<file path="config.mk">
export PLATFORM = asap7
export DESIGN_NAME = pkt_cache_slot_mgmt
export DESIGN_NICKNAME = d
export VERILOG_FILES = /design/src/rtl/pkt_cache_slot_mgmt.sv
export SDC_FILE = /design/constraint.sdc
export NUM_CORES = 1
export LEC_CHECK = 0
export BUFFER_PORTS_ARGS = -buffer_cell BUFx2_ASAP7_75t_R
export CAP_MARGIN = 20
export CORE_UTILIZATION = 60
export CORNER = BC
export CTS_CLUSTER_SIZE = 28
export DETAILED_ROUTE_END_ITERATION = 8
export HOLD_SLACK_MARGIN = 12.0
export PLACE_DENSITY = 0.81
export SLEW_MARGIN = 20
export SYNTH_ARGS = -nofsm -noshare
export SYNTH_HDL_FRONTEND = slang
export SYNTH_SLANG_ARGS = --single-unit
</file>
<file path="constraint.sdc">
# times in ps, capacitances in fF
create_clock -name clk -period 380 [get_ports clk]
set_clock_uncertainty 15 [all_clocks]
set_input_delay 19 -clock clk [delete_from_list [all_inputs] [get_ports clk]]
set_output_delay 19 -clock clk [all_outputs]
set_load 1 [all_outputs]
</file>
<file path="src/rtl/pkt_cache_slot_mgmt.sv">
// pkt_cache_slot_mgmt: slot allocator and FIFO scheduler for the 2048x134
// packet cache RAM. The RAM is split into SLOT_NUM slots of SLOT_DEPTH words.
// Free slot indices live in a free FIFO. Each completed packet's index moves to
// a send FIFO. Packets are then issued to the reader one at a time, in order.
// Optional statistics ports are enabled by defining SLOT_MGMT_STAT_EN.
module pkt_cache_slot_mgmt #(
  parameter int SLOT_NUM   = 64,
  parameter int SLOT_DEPTH = 32,
  parameter int ADDR_W     = 11,
  parameter int IDX_W      = 6
) (
  input  logic              clk,
  input  logic              rst,
  input  logic              in_pkt_req,
  input  logic              in_pkt_done,
  input  logic              in_rd_done,
  output logic [ADDR_W-1:0] addr2data_waddr,
  output logic              addr2data_waddr_wr,
  output logic [ADDR_W-1:0] addr2data_raddr,
  output logic              addr2data_raddr_wr,
  output logic              out_pkt_drop,
  output logic              out_ready,
  output logic [IDX_W:0]    out_free_cnt,
  output logic [31:0]       out_drop_cnt
);

  localparam int OFF_W = $clog2(SLOT_DEPTH);

  localparam logic [0:0] W_IDLE  = 1'b0;
  localparam logic [0:0] W_BUSY  = 1'b1;
  localparam logic [1:0] R_IDLE  = 2'd0;
  localparam logic [1:0] R_ISSUE = 2'd1;
  localparam logic [1:0] R_WAIT  = 2'd2;

  function automatic logic [ADDR_W-1:0] slot_base(input logic [IDX_W-1:0] idx);
    return ADDR_W'(idx) << OFF_W;
  endfunction

  // Free FIFO storage and pointers.
  logic [IDX_W-1:0] free_mem_q [SLOT_NUM];
  logic [IDX_W-1:0] free_wp_q, free_wp_d, free_rp_q, free_rp_d;
  logic [IDX_W:0]   free_cnt_q, free_cnt_d;
  logic             free_push, free_pop;
  logic [IDX_W-1:0] free_push_idx;

  // Send FIFO storage and pointers.
  logic [IDX_W-1:0] send_mem_q [SLOT_NUM];
  logic [IDX_W-1:0] send_wp_q, send_wp_d, send_rp_q, send_rp_d;
  logic [IDX_W:0]   send_cnt_q, send_cnt_d;
  logic             send_push, send_pop;

  // Control state.
  logic             ready_q, ready_d;
  logic [IDX_W-1:0] init_cnt_q, init_cnt_d;
  logic [0:0]       w_state_q, w_state_d;
  logic [1:0]       r_state_q, r_state_d;
  logic [IDX_W-1:0] widx_q, widx_d;
  logic [IDX_W-1:0] ridx_q, ridx_d;
  logic [ADDR_W-1:0] waddr_q, waddr_d, raddr_q, raddr_d;
  logic             waddr_wr_q, waddr_wr_d, raddr_wr_q, raddr_wr_d;
  logic             drop_q, drop_d;

  // Next-state logic for INIT fill, write FSM, read FSM and both FIFOs.
  always_comb begin
    ready_d       = ready_q;
    init_cnt_d    = init_cnt_q;
    w_state_d     = w_state_q;
    r_state_d     = r_state_q;
    widx_d        = widx_q;
    ridx_d        = ridx_q;
    waddr_d       = waddr_q;
    raddr_d       = raddr_q;
    waddr_wr_d    = 1'b0;
    raddr_wr_d    = 1'b0;
    drop_d        = 1'b0;
    free_push     = 1'b0;
    free_pop      = 1'b0;
    free_push_idx = '0;
    send_push     = 1'b0;
    send_pop      = 1'b0;

    if (!ready_q) begin
      free_push     = 1'b1;
      free_push_idx = init_cnt_q;
      init_cnt_d    = init_cnt_q + 1'b1;
      drop_d        = in_pkt_req;
      if (init_cnt_q == IDX_W'(SLOT_NUM - 1)) begin
        ready_d = 1'b1;
      end
    end else begin
      case (w_state_q)
        W_IDLE: begin
          if (in_pkt_req) begin
            // Emptiness is judged on the registered count, so a slot returned
            // in this same cycle cannot satisfy this request.
            if (free_cnt_q != '0) begin
              free_pop   = 1'b1;
              widx_d     = free_mem_q[free_rp_q];
              waddr_d    = slot_base(free_mem_q[free_rp_q]);
              waddr_wr_d = 1'b1;
              w_state_d  = W_BUSY;
            end else begin
              drop_d = 1'b1;
            end
          end
        end
        default: begin
          if (in_pkt_req) begin
            drop_d = 1'b1;
          end
          if (in_pkt_done) begin
            send_push = 1'b1;
            w_state_d = W_IDLE;
          end
        end
      endcase

      case (r_state_q)
        R_IDLE: begin
          if (send_cnt_q != '0) begin
            send_pop   = 1'b1;
            ridx_d     = send_mem_q[send_rp_q];
            raddr_d    = slot_base(send_mem_q[send_rp_q]);
            raddr_wr_d = 1'b1;
            r_state_d  = R_ISSUE;
          end
        end
        R_ISSUE: begin
          r_state_d = R_WAIT;
        end
        R_WAIT: begin
          if (in_rd_done) begin
            free_push     = 1'b1;
            free_push_idx = ridx_q;
            r_state_d     = R_IDLE;
          end
        end
        default: begin
          r_state_d = R_IDLE;
        end
      endcase
    end

    free_wp_d  = free_push ? free_wp_q + 1'b1 : free_wp_q;
    free_rp_d  = free_pop  ? free_rp_q + 1'b1 : free_rp_q;
    free_cnt_d = free_cnt_q + (IDX_W+1)'(free_push) - (IDX_W+1)'(free_pop);
    send_wp_d  = send_push ? send_wp_q + 1'b1 : send_wp_q;
    send_rp_d  = send_pop  ? send_rp_q + 1'b1 : send_rp_q;
    send_cnt_d = send_cnt_q + (IDX_W+1)'(send_push) - (IDX_W+1)'(send_pop);
  end

  // Control and pointer registers with synchronous reset.
  always_ff @(posedge clk) begin
    if (rst) begin
      ready_q    <= 1'b0;
      init_cnt_q <= '0;
      w_state_q  <= W_IDLE;
      r_state_q  <= R_IDLE;
      widx_q     <= '0;
      ridx_q     <= '0;
      waddr_q    <= '0;
      raddr_q    <= '0;
      waddr_wr_q <= 1'b0;
      raddr_wr_q <= 1'b0;
      drop_q     <= 1'b0;
      free_wp_q  <= '0;
      free_rp_q  <= '0;
      free_cnt_q <= '0;
      send_wp_q  <= '0;
      send_rp_q  <= '0;
      send_cnt_q <= '0;
    end else begin
      ready_q    <= ready_d;
      init_cnt_q <= init_cnt_d;
      w_state_q  <= w_state_d;
      r_state_q  <= r_state_d;
      widx_q     <= widx_d;
      ridx_q     <= ridx_d;
      waddr_q    <= waddr_d;
      raddr_q    <= raddr_d;
      waddr_wr_q <= waddr_wr_d;
      raddr_wr_q <= raddr_wr_d;
      drop_q     <= drop_d;
      free_wp_q  <= free_wp_d;
      free_rp_q  <= free_rp_d;
      free_cnt_q <= free_cnt_d;
      send_wp_q  <= send_wp_d;
      send_rp_q  <= send_rp_d;
      send_cnt_q <= send_cnt_d;
    end
  end

  // FIFO storage writes; contents are don't-care once the pointers are reset.
  always_ff @(posedge clk) begin
    if (!rst && free_push) begin
      free_mem_q[free_wp_q] <= free_push_idx;
    end
    if (!rst && send_push) begin
      send_mem_q[send_wp_q] <= widx_q;
    end
  end

  assign addr2data_waddr    = waddr_q;
  assign addr2data_waddr_wr = waddr_wr_q;
  assign addr2data_raddr    = raddr_q;
  assign addr2data_raddr_wr = raddr_wr_q;
  assign out_pkt_drop       = drop_q;
  assign out_ready          = ready_q;

`ifdef SLOT_MGMT_STAT_EN
  logic [31:0] drop_cnt_q, drop_cnt_d;

  // Saturating count of refused requests, updated together with the drop pulse.
  always_comb begin
    drop_cnt_d = drop_cnt_q;
    if (drop_d && (drop_cnt_q != '1)) begin
      drop_cnt_d = drop_cnt_q + 32'd1;
    end
  end

  // Drop counter register.
  always_ff @(posedge clk) begin
    if (rst) begin
      drop_cnt_q <= '0;
    end else begin
      drop_cnt_q <= drop_cnt_d;
    end
  end

  // Occupancy reads 0 while the free list is still being filled.
  assign out_free_cnt = ready_q ? free_cnt_q : '0;
  assign out_drop_cnt = drop_cnt_q;
`else
  assign out_free_cnt = '0;
  assign out_drop_cnt = '0;
`endif

endmodule

</file>
==> results.cfg, run 1 <==
[outcome]
status = completed

[sta]
setup_viol = 0
max_slew_margin_pct = 40.2
holdWs_ps = 19.3
max_freq_ghz = 2.77
fin_setup_tns_ps = 0
finalCriticalPeriod_ps = 361
rsz0062_at_grt = false
period_share_pct = 95.0
final_hold_viol_count = 0
slew_violations = 0
worstMarginPinSlew_ps = 191
worst_slack_ps = 19.1

[pwr]
vdd_ir_drop_max_v = 0.00752
cellPowerDensity_mw_per_mm2 = 10800
p_leak_nw = 451
power_mw = 6.40

[layout]
layout_common_cells = NAND2x1 (928), DFFHQNx1 (827), OA21x2 (762)
fin_area_um2 = 593
areaGrowthSynthToFinish_pct = 1.93
drive_gt1_share_pct = 34.6
utilization_pct = 61.4
layout.cells.non_filler = 4720
antenna_cells = 0
fillerInstances = 4791
fin_nets = 4406
layout_commonest_cell = NAND2x1

[route]
wl_m2_um = 4510
post_drt_wl_per_cell_um = 2.58
vias_per_cell = 8.33
first_pass_iters = 6
drt-total-wl_um = 12200
wl_m4_um = 1260
drtAntennaViolNets = 0
wl_m3_um = 6140
drc = 0
initialDrtViolationCount = 976
vias = 39300

[floorplan]
initial_core_util_pct = 60.2
die_area_mm2 = 0.00110
die_y_um = 33.1
die_w_um = 33.1
row_count = 115
io_pins = 70
core_um2 = 966

[job]
maxCapViolCount = 0

[critical_path]
crit_top_cell = OA211x2
worstPathRequired_ps = 437
critPathMaxStageDelay_ps = 70
crit_family = compound AO/OA/AOI/OAI gates
path_class = reg2reg
slowest_stage = OA211x2
start_kind = flop
path_max_fanout = 117
critPathArrivalTime_ps = 418
crit_path_cell_trace = BUFx24, OA211x2, OR3x1, AO33x2, OR4x1, OA211x2, OA211x2
cp-end-kind = flop
cp.buffers_inverters = 1

[grt]
grt_first_pass_wirelength_um = 18500
grt-ovfl-total = 0
grt_busiest_layer = M2
grt_pass1_vias = 33800
m2_usage_pct = 30.8
use_m4_pct = 2.06
grt_use_m3_pct = 27.4
grt_util_all_layers_pct = 12.8
grt_max_degree = 163

[synthesis]
synthSimpleGateAreaFrac_pct = 22.5
ys_top_cells_by_area = DFFHQNx1 (42%), NAND2x1 (14%), OA21x2 (13%)
synth_compound_area_share_pct = 27.0
synthCells = 4610
syn_area_um2 = 581
ys_ff_latch = 831
synth_area_per_cell_um2 = 0.126
synth_comb_area_leader = compound AO/OA/AOI/OAI gates
synth.distinct_cells = 35
synthAdderAreaFrac_pct = 0.0702
yosys.area.top_type_share_pct = 41.7
ys_seq_area_share_pct = 41.7
ys_warn_count = 1
yosys.area_share.xor_xnor_pct = 0.690
yosys.area.top_type = DFFHQNx1

[clock_tree]
ctsHtreeMaxLevel = 2
cts_made_buffers = 42
cts_max_path_buffers = 3
tritoncts = built
clkLatencyLatePin_ps = 79
cts_root_buf = BUFx8
cts_sinks = 831
post-cts-setup-buffers = 0
cts.clk_slew.worst_paths_ps = 15

[placement]
place_area_um2 = 571
dp.cells = 4617
dp_slack_ps = 37.5
hpwl_um = 7690
port_buffers = 20
gp_congestion = 0.592

[worst_hold_path]
holdCritPathClass = in2reg
[state kept, by name (all words and copies together) (netlist names), 7 cells and up]
| register | count |
|---|---|
| free_mem_q | 384 |
| send_mem_q | 384 |
| free_cnt_q | 7 |
| send_cnt_q | 7 |
[worst min-delay path: stages]
cell     delay [ps]
BUFx2            10
BUFx2            12
BUFx2            11
BUFx2            20
BUFx2            17
BUFx2            23
AOI21x1          10
[power breakdown]
part	internal, mW	switching [mW]	leakage, nW
Sequential	3.41	0.0612	114
Combinational	0.205	0.142	319
Clock	1.38	1.20	19.0
[metal layers]
layer,share of wire (%),vias up
M1,-,14900
M2,37,21700
M6,0.041,0
M3,50,2411
M7,0,-
M4,10,206
M5,2.1,4
[cells by family (layout without fill, tap and decap cells)]
| logic type | after synthesis | after routing |
|---|---|---|
| AOI/OAI and AO/OA | 1498 | 1498 |
| xor gates and xnor gates | 25 | 25 |
| adders and majority gates | 2 | 2 |
| buffers and inverters | 772 | 546 |
| DFF | 831 | 831 |
| other | 1 | 49 |
| and+or+nand+nor | 1481 | 1481 |
[area by class of cell]
class                   instances  area [um^2]  area share [%]
clock inverters                11         1.31           0.221
tie cells                      49         2.14           0.362
flip-flops and latches        831          242            40.9
clock buffers                  66         18.3            3.08
inverters                     335         14.7            2.48
multi-input cells            3006          292            49.3
repair buffers                134         13.2            2.23
well taps                     288         8.40            1.42
[timing repair]
action,4_1_cts,5_1_grt
setup endpoints to repair,0,1
gates resized for setup,0,0
hold buffers,25,0
endpoints found under the hold margin,63,0
[worst paths after layout]
kind	slack, ps	start	depth (start not counted)	end
setup / recovery	19	send_rp_q[0]$_SDFFE_PP0P_	7	ridx_q[5]$_SDFFE_PP0P_
hold reg to reg	21	send_mem_q[26][5]$_DFFE_PP_	1	send_mem_q[26][5]$_DFFE_PP_
hold / removal	19	rst	7	out_ready$_SDFF_PP0_
setup reg to reg	19	send_rp_q[0]$_SDFFE_PP0P_	7	ridx_q[5]$_SDFFE_PP0P_
[cell usage after synthesis (all sizes together)]
master	n
NAND2	928
DFFHQN	831
OA21	762
BUF	437
INV	335
OA211	312
AO21	285
OR3	198
AND2	135
AND3	94
OR2	56
AOI21	42
OR4	31
OAI21	27
AO22	25
AO33	24
NOR2	23
XNOR2	20
AO221	11
AOI211	5
OR5	5
XOR2	5
AND4	4
NAND3	4
AND5	3
AO32	2
FA	2
AO222	1
AOI221	1
OAI22	1
TIELO	1
Note: power is estimated with default switching activity, not from simulation.
==> run 2, diff against run 1 <==
--- a/config.mk
+++ b/config.mk
@@ -6,13 +6,13 @@
 export NUM_CORES = 1
 export LEC_CHECK = 0
 export BUFFER_PORTS_ARGS = -buffer_cell BUFx2_ASAP7_75t_R
-export CAP_MARGIN = 20
-export CORE_UTILIZATION = 60
+export CAP_MARGIN = 15
+export CORE_UTILIZATION = 35
 export CORNER = BC
 export CTS_CLUSTER_SIZE = 28
 export DETAILED_ROUTE_END_ITERATION = 8
 export HOLD_SLACK_MARGIN = 12.0
-export PLACE_DENSITY = 0.81
+export PLACE_DENSITY = 0.54
 export SLEW_MARGIN = 20
 export SYNTH_ARGS = -nofsm -noshare
 export SYNTH_HDL_FRONTEND = slang
==> run 2 against run 1 <==
Non-clock buffer count grew 12. Combinational power grew 2%. Worst setup slack gained 15 ps. Flip-flop and latch count is the same. Final cell count grew 2.2%. Fmax grew 4.3%. Sequential share of layout area shrank 0.28 points. Via count is essentially flat. Global-route usage shrank 4.1 points. Count of clock-buffer cells in the layout grew 3. Sequential power is essentially flat. Total power grew 1.7%.
==> results.cfg, run 2 (synthesis gave the netlist of run 1 again) <==
[outcome]
status = completed

[pwr]
cellPowerDensity_mw_per_mm2 = 10900
vdd_ir_drop_max_v = 0.00478
p_leak_nw = 452

[clock_tree]
post-cts-setup-buffers = 0
cts_sinks = 831
cts_max_path_buffers = 3
ctsHoldBuffers = 25
cts_root_buf = BUFx8
ctsResizeCount = 0
ctsHtreeMaxLevel = 2
cts.clk_slew.worst_paths_ps = 15
clkLatencyLatePin_ps = 78
cts_made_buffers = 44
tritoncts = built

[layout]
areaGrowthSynthToFinish_pct = 2.64
layout_common_cells = NAND2x1 (928), DFFHQNx1 (827), OA21x2 (762)
regArea_um2 = 242
fin_nets = 4420
multiInputGateArea_um2 = 292
layout_commonest_cell = NAND2x1
fin_area_um2 = 597
antenna_cells = 0
layout.cells.non_filler = 4823
top_regs = free_mem_q x384, send_mem_q x384
drive_gt1_share_pct = 34.9
fillerInstances = 7735

[sta]
slew_violations = 0
finalCriticalPeriod_ps = 346
fin_setup_tns_ps = 0
period_share_pct = 91.1
setup_viol = 0
final_hold_viol_count = 0
worstMarginPinSlew_ps = 214
max_slew_margin_pct = 33.1
holdWs_ps = 20.8
rsz0062_at_grt = false
max_freq_ghz = 2.89

[critical_path]
path_max_fanout = 69
reg2reg_depth = 7
critPathArrivalTime_ps = 407
worstPathRequired_ps = 440
crit_path_cell_trace = BUFx6f, OA211x2, OR3x1, AO33x2, OR4x1, OA211x2, OA211x2
start_kind = flop
crit_top_cell = OA211x2
slowest_stage = DFFHQNx3
path_class = reg2reg
critPathMaxStageDelay_ps = 62
cp-end-kind = flop

[grt]
grt-ovfl-total = 0
grt_util_all_layers_pct = 8.75
grt_first_pass_wirelength_um = 20400
grt_max_degree = 73
grt_pass1_vias = 33700

[route]
drtAntennaViolNets = 0
vias_per_cell = 8.15
first_pass_iters = 4
wl_m3_um = 6880
drc = 0
initialDrtViolationCount = 911
drt-total-wl_um = 13900
wl_m4_um = 785
wl_m2_um = 6040
post_drt_wl_per_cell_um = 2.89
vias = 39300

[job]
maxCapViolCount = 0

[floorplan]
initial_core_util_pct = 35.3
core_mm2 = 0.00165
die_y_um = 42.8
die_w_um = 42.8
io_pins = 70
die_area_mm2 = 0.00183
row_count = 150

[placement]
port_buffers = 20
dp.cells = 4718
gp_congestion = 0.559
hpwl_um = 8850
place_area_um2 = 575

[worst_hold_path]
min_path_cells = 7
holdCritPathClass = in2reg
run 2: cell count changes in the layout (fill, tap and decap cells not counted), sizes merged:
cell / previous run / this run
BUF: 200 / 215
run 2: path summary, 6_finish.rpt:
kind / slack (ps) / to / startpoint
worst max-delay path: 34 / ridx_q[5]$_SDFFE_PP0P_ / send_rp_q[0]$_SDFFE_PP0P_
worst max register to register: 34 / ridx_q[5]$_SDFFE_PP0P_ / send_rp_q[0]$_SDFFE_PP0P_
worst min-delay path: 21 / out_ready$_SDFF_PP0_ / rst
worst min register to register: 22 / send_mem_q[26][5]$_DFFE_PP_ / send_mem_q[26][5]$_DFFE_PP_
run 2: report_power, final:
part | switching [mW] | internal, mW | total, mW | leakage (nW)
clock network | 1.24 | 1.45 | 2.68 | 19.9
registers | 0.0577 | 3.41 | 3.47 | 114
logic | 0.147 | 0.209 | 0.356 | 319
run 2: cell type report:
| class | instances | share of cell area (%) |
|---|---|---|
| clock buffers | 69 | 3.22 |
| clock inverters | 11 | 0.208 |
| inverters | 335 | 2.47 |
| multi-input cells | 3006 | 49.0 |
| flip-flops and latches | 831 | 40.6 |
| well taps | 376 | 1.84 |
| tie cells | 49 | 0.359 |
| repair buffers | 146 | 2.32 |
run 2: critical path, delay by kind of cell, from the launching register on:
kind	cells	cell delay, ps
AO/OA/AOI/OAI	4	141
buffers and inverters	1	29
flip-flops	1	62
AND/OR/NAND/NOR	2	49
run 2: through the flow:
step	utilization, %	power (mW)	setup WS [ps]
2_1_floorplan	-	3.91	45.6
3_3_place_gp	34.8	3.94	43.2
3_5_place_dp	34.8	3.94	41.7
4_1_cts	36.2	6.54	45.4
5_1_grt	36.2	6.64	32.9
6_report	36.2	6.51	33.8
run 2: per-layer routing:
| layer | vias up | track usage (%) | part of all wire (%) |
|---|---|---|---|
| M1 | 15000 | - | - |
| M2 | 22600 | 21.9 | 43 |
| M3 | 1578 | 18.3 | 49 |
| M4 | 174 | 1.10 | 5.6 |
| M5 | 2 | 1.03 | 1.5 |
| M6 | 0 | 0 | 0.072 |
| M7 | - | 0 | 0 |
==> run 3, diff against run 2 <==
--- a/config.mk
+++ b/config.mk
@@ -5,6 +5,7 @@
 export SDC_FILE = /design/constraint.sdc
 export NUM_CORES = 1
 export LEC_CHECK = 0
+export ABC_AREA = 1
 export BUFFER_PORTS_ARGS = -buffer_cell BUFx2_ASAP7_75t_R
 export CAP_MARGIN = 15
 export CORE_UTILIZATION = 35
==> run 3 against run 2 <==
Worst hold slack barely moved. Wire length rose by 2.9%. Synthesized area rose by 6.1%. Total power fell by 2.0%. Core utilization fell by 0.23 points. Largest power group unchanged. Worst setup slack improved by 2.5 ps. Critical path type unchanged. Die area rose by 5.8%. Final cell count rose by 6.6%. Sequential share of layout area fell by 2.2 points.
==> results.cfg, run 3 <==
[floorplan]
core_mm2 = 0.00175
die_w_um = 44.0
die_y_um = 44.0
io_pins = 70
initial_core_util_pct = 35.2
die_area_mm2 = 0.00193
row_count = 155

[synthesis]
yosys.area.top_type_share_pct = 39.3
yosys.area_share.xor_xnor_pct = 0.286
synthAdderAreaFrac_pct = 0.0662
ys_warn_count = 1
synth.most_common_cell = DFFHQNx1
syn_area_um2 = 617
synthSimpleGateAreaFrac_pct = 18.8
ys_seq_area_share_pct = 39.3
ys_async_sr_fraction_pct = 0
ys.flop_type = DFFHQNx1
synth_compound_area_share_pct = 31.9
yosys.area.top_type = DFFHQNx1
synthTopCellsByCount = DFFHQNx1 (831), AO21x1 (572), INVx1 (538), NOR2x1 (527), OAI21x1 (474)
synth_comb_area_leader = compound AO/OA/AOI/OAI gates
synth_area_per_cell_um2 = 0.126
synth.distinct_cells = 48
ys_ff_latch = 831
synthCells = 4887
ys_top_cells_by_area = DFFHQNx1 (39%), OAI21x1 (9.0%), AO21x1 (8.1%)

[sta]
setup_viol = 0
period_share_pct = 90.4
final_hold_viol_count = 0
rsz0062_at_grt = false
worstMarginPinSlew_ps = 272
max_freq_ghz = 2.91
fin_setup_tns_ps = 0
max_slew_margin_pct = 15.1
finalCriticalPeriod_ps = 344
slew_violations = 0

[clock_tree]
tritoncts = built
clkLatencyLatePin_ps = 86
ctsResizeCount = 0
post-cts-setup-buffers = 0
ctsHoldBuffers = 31
cts.clk_slew.worst_paths_ps = 14
ctsHtreeMaxLevel = 2
cts_root_buf = BUFx8
cts_made_buffers = 46
cts_max_path_buffers = 3
cts_sinks = 831

[grt]
grt_use_m3_pct = 18.2
grt_util_all_layers_pct = 8.69
m2_usage_pct = 21.7
grt_busiest_layer = M2
grt_pass1_vias = 34800
use_m4_pct = 1.15
grt_first_pass_wirelength_um = 21200
grt_max_degree = 93
grt-ovfl-total = 0

[critical_path]
crit_top_cell = INVx1
rrSetupSlack_ps = 36
path_class = reg2reg
critPathMaxStageDelay_ps = 43
critPathArrivalTime_ps = 402
worstPathRequired_ps = 438
start_kind = flop
cp-end-kind = flop
crit_path_cell_trace = INVx2, AND3x4, BUFx2, NOR2x2, NAND2x1, INVx1, OAI21x1, INVx1, FAx1, INVx1, NAND2x1, NOR2x1, INVx1, OAI21x1, NAND2x1, XOR2x2, NOR2x1
path_max_fanout = 6
slowest_stage = DFFHQNx1

[pwr]
p_leak_nw = 430
cellPowerDensity_mw_per_mm2 = 10100
vdd_ir_drop_max_v = 0.00483

[worst_hold_path]
holdCritPathClass = reg2reg

[layout]
fin_area_um2 = 631
areaGrowthSynthToFinish_pct = 2.24
layout_common_cells = DFFHQNx1 (820), AO21x1 (571), INVx1 (530)
layout_commonest_cell = DFFHQNx1
utilization_pct = 36.0
top_regs = free_mem_q x384, send_mem_q x384
fin_nets = 4726
drive_gt1_share_pct = 15.6
antenna_cells = 0

[outcome]
status = completed

[route]
vias_per_cell = 7.66
drc = 0
drtAntennaViolNets = 0
post_drt_wl_per_cell_um = 2.79
initialDrtViolationCount = 717
drt-total-wl_um = 14300
vias = 39400
first_pass_iters = 4

[placement]
gp_congestion = 0.564
hpwl_um = 9330
place_area_um2 = 608
port_buffers = 20

[job]
maxCapViolCount = 0
run 3: cell count changes after synthesis, moves of 204 or more:
cell | previous run | this run
OAI21x1 | 27 | 474
INVx1 | 334 | 538
AO21x1 | 285 | 572
NAND2x1 | 928 | 455
OA21x2 | 762 | 193
OA211x2 | 312 | 3
NOR2x1 | 23 | 527
AOI21x1 | 42 | 380
run 3: final cells by class:
| cell class | instances | area, um^2 |
|---|---|---|
| well taps | 388 | 11.3 |
| tie cells | 49 | 2.14 |
| clock inverters | 9 | 2.00 |
| flip-flops and latches | 831 | 243 |
| inverters | 543 | 24.1 |
| clock buffers | 73 | 17.9 |
| repair buffers | 164 | 15.6 |
| multi-input cells | 3084 | 315 |
| fillers | 8348 | 1120 |
run 3: worst paths after layout:
kind | startpoint | end | depth (start not counted)
max | r_state_q[1]$_SDFFE_PP0P_ | free_cnt_q[6]$_SDFF_PP0_ | 17
min | free_mem_q[7][5]$_DFFE_PP_ | free_mem_q[7][5]$_DFFE_PP_ | 1
min reg2reg | free_mem_q[7][5]$_DFFE_PP_ | free_mem_q[7][5]$_DFFE_PP_ | 1
max reg2reg | r_state_q[1]$_SDFFE_PP0P_ | free_cnt_q[6]$_SDFF_PP0_ | 17
run 3: critical path: cells and delay by family, from the launching register on:
| family | cells | cell delay, ps |
|---|---|---|
| AOI/OAI and AO/OA | 2 | 30 |
| xor gates and xnor gates | 1 | 21 |
| adders and majority gates | 1 | 26 |
| buffers and inverters | 6 | 81 |
| DFF | 1 | 43 |
| and+or+nand+nor | 7 | 114 |
run 3: power breakdown:
group          leakage (nW)  switching [mW]  total [mW]  internal, mW
registers               125          0.0497        3.45          3.40
clock network          18.5            1.25        2.59          1.34
logic                   287           0.202       0.345         0.142
run 3: cell families (layout without fill, tap and decap cells):
family,Yosys count,after routing
adders and majority gates,2,2
buffers and inverters,971,789
xor gates and xnor gates,11,11
AOI/OAI and AO/OA,1825,1825
DFF,831,831
and+or+nand+nor,1246,1246
other,1,49
run 3: through the flow:
stage,cells,hold WS [ps],worst slack [ps],total power [mW]
after floorplan,4935,4.01,73.7,3.87
after global placement,5028,20.1,47.5,3.90
after detailed placement,5028,20.7,47.7,3.91
after CTS,5141,12.8,37.5,6.42
after global routing,5141,16.5,20.7,6.52
final,5141,20.8,36.4,6.38
run 3: routing by layer:
metal  vias up  wire length (um)
M5           0               197
M2       22500              6270
M3        1330              7110
M1       15400                 -
M4         165               763
M7           -                 0
M6           0                 0
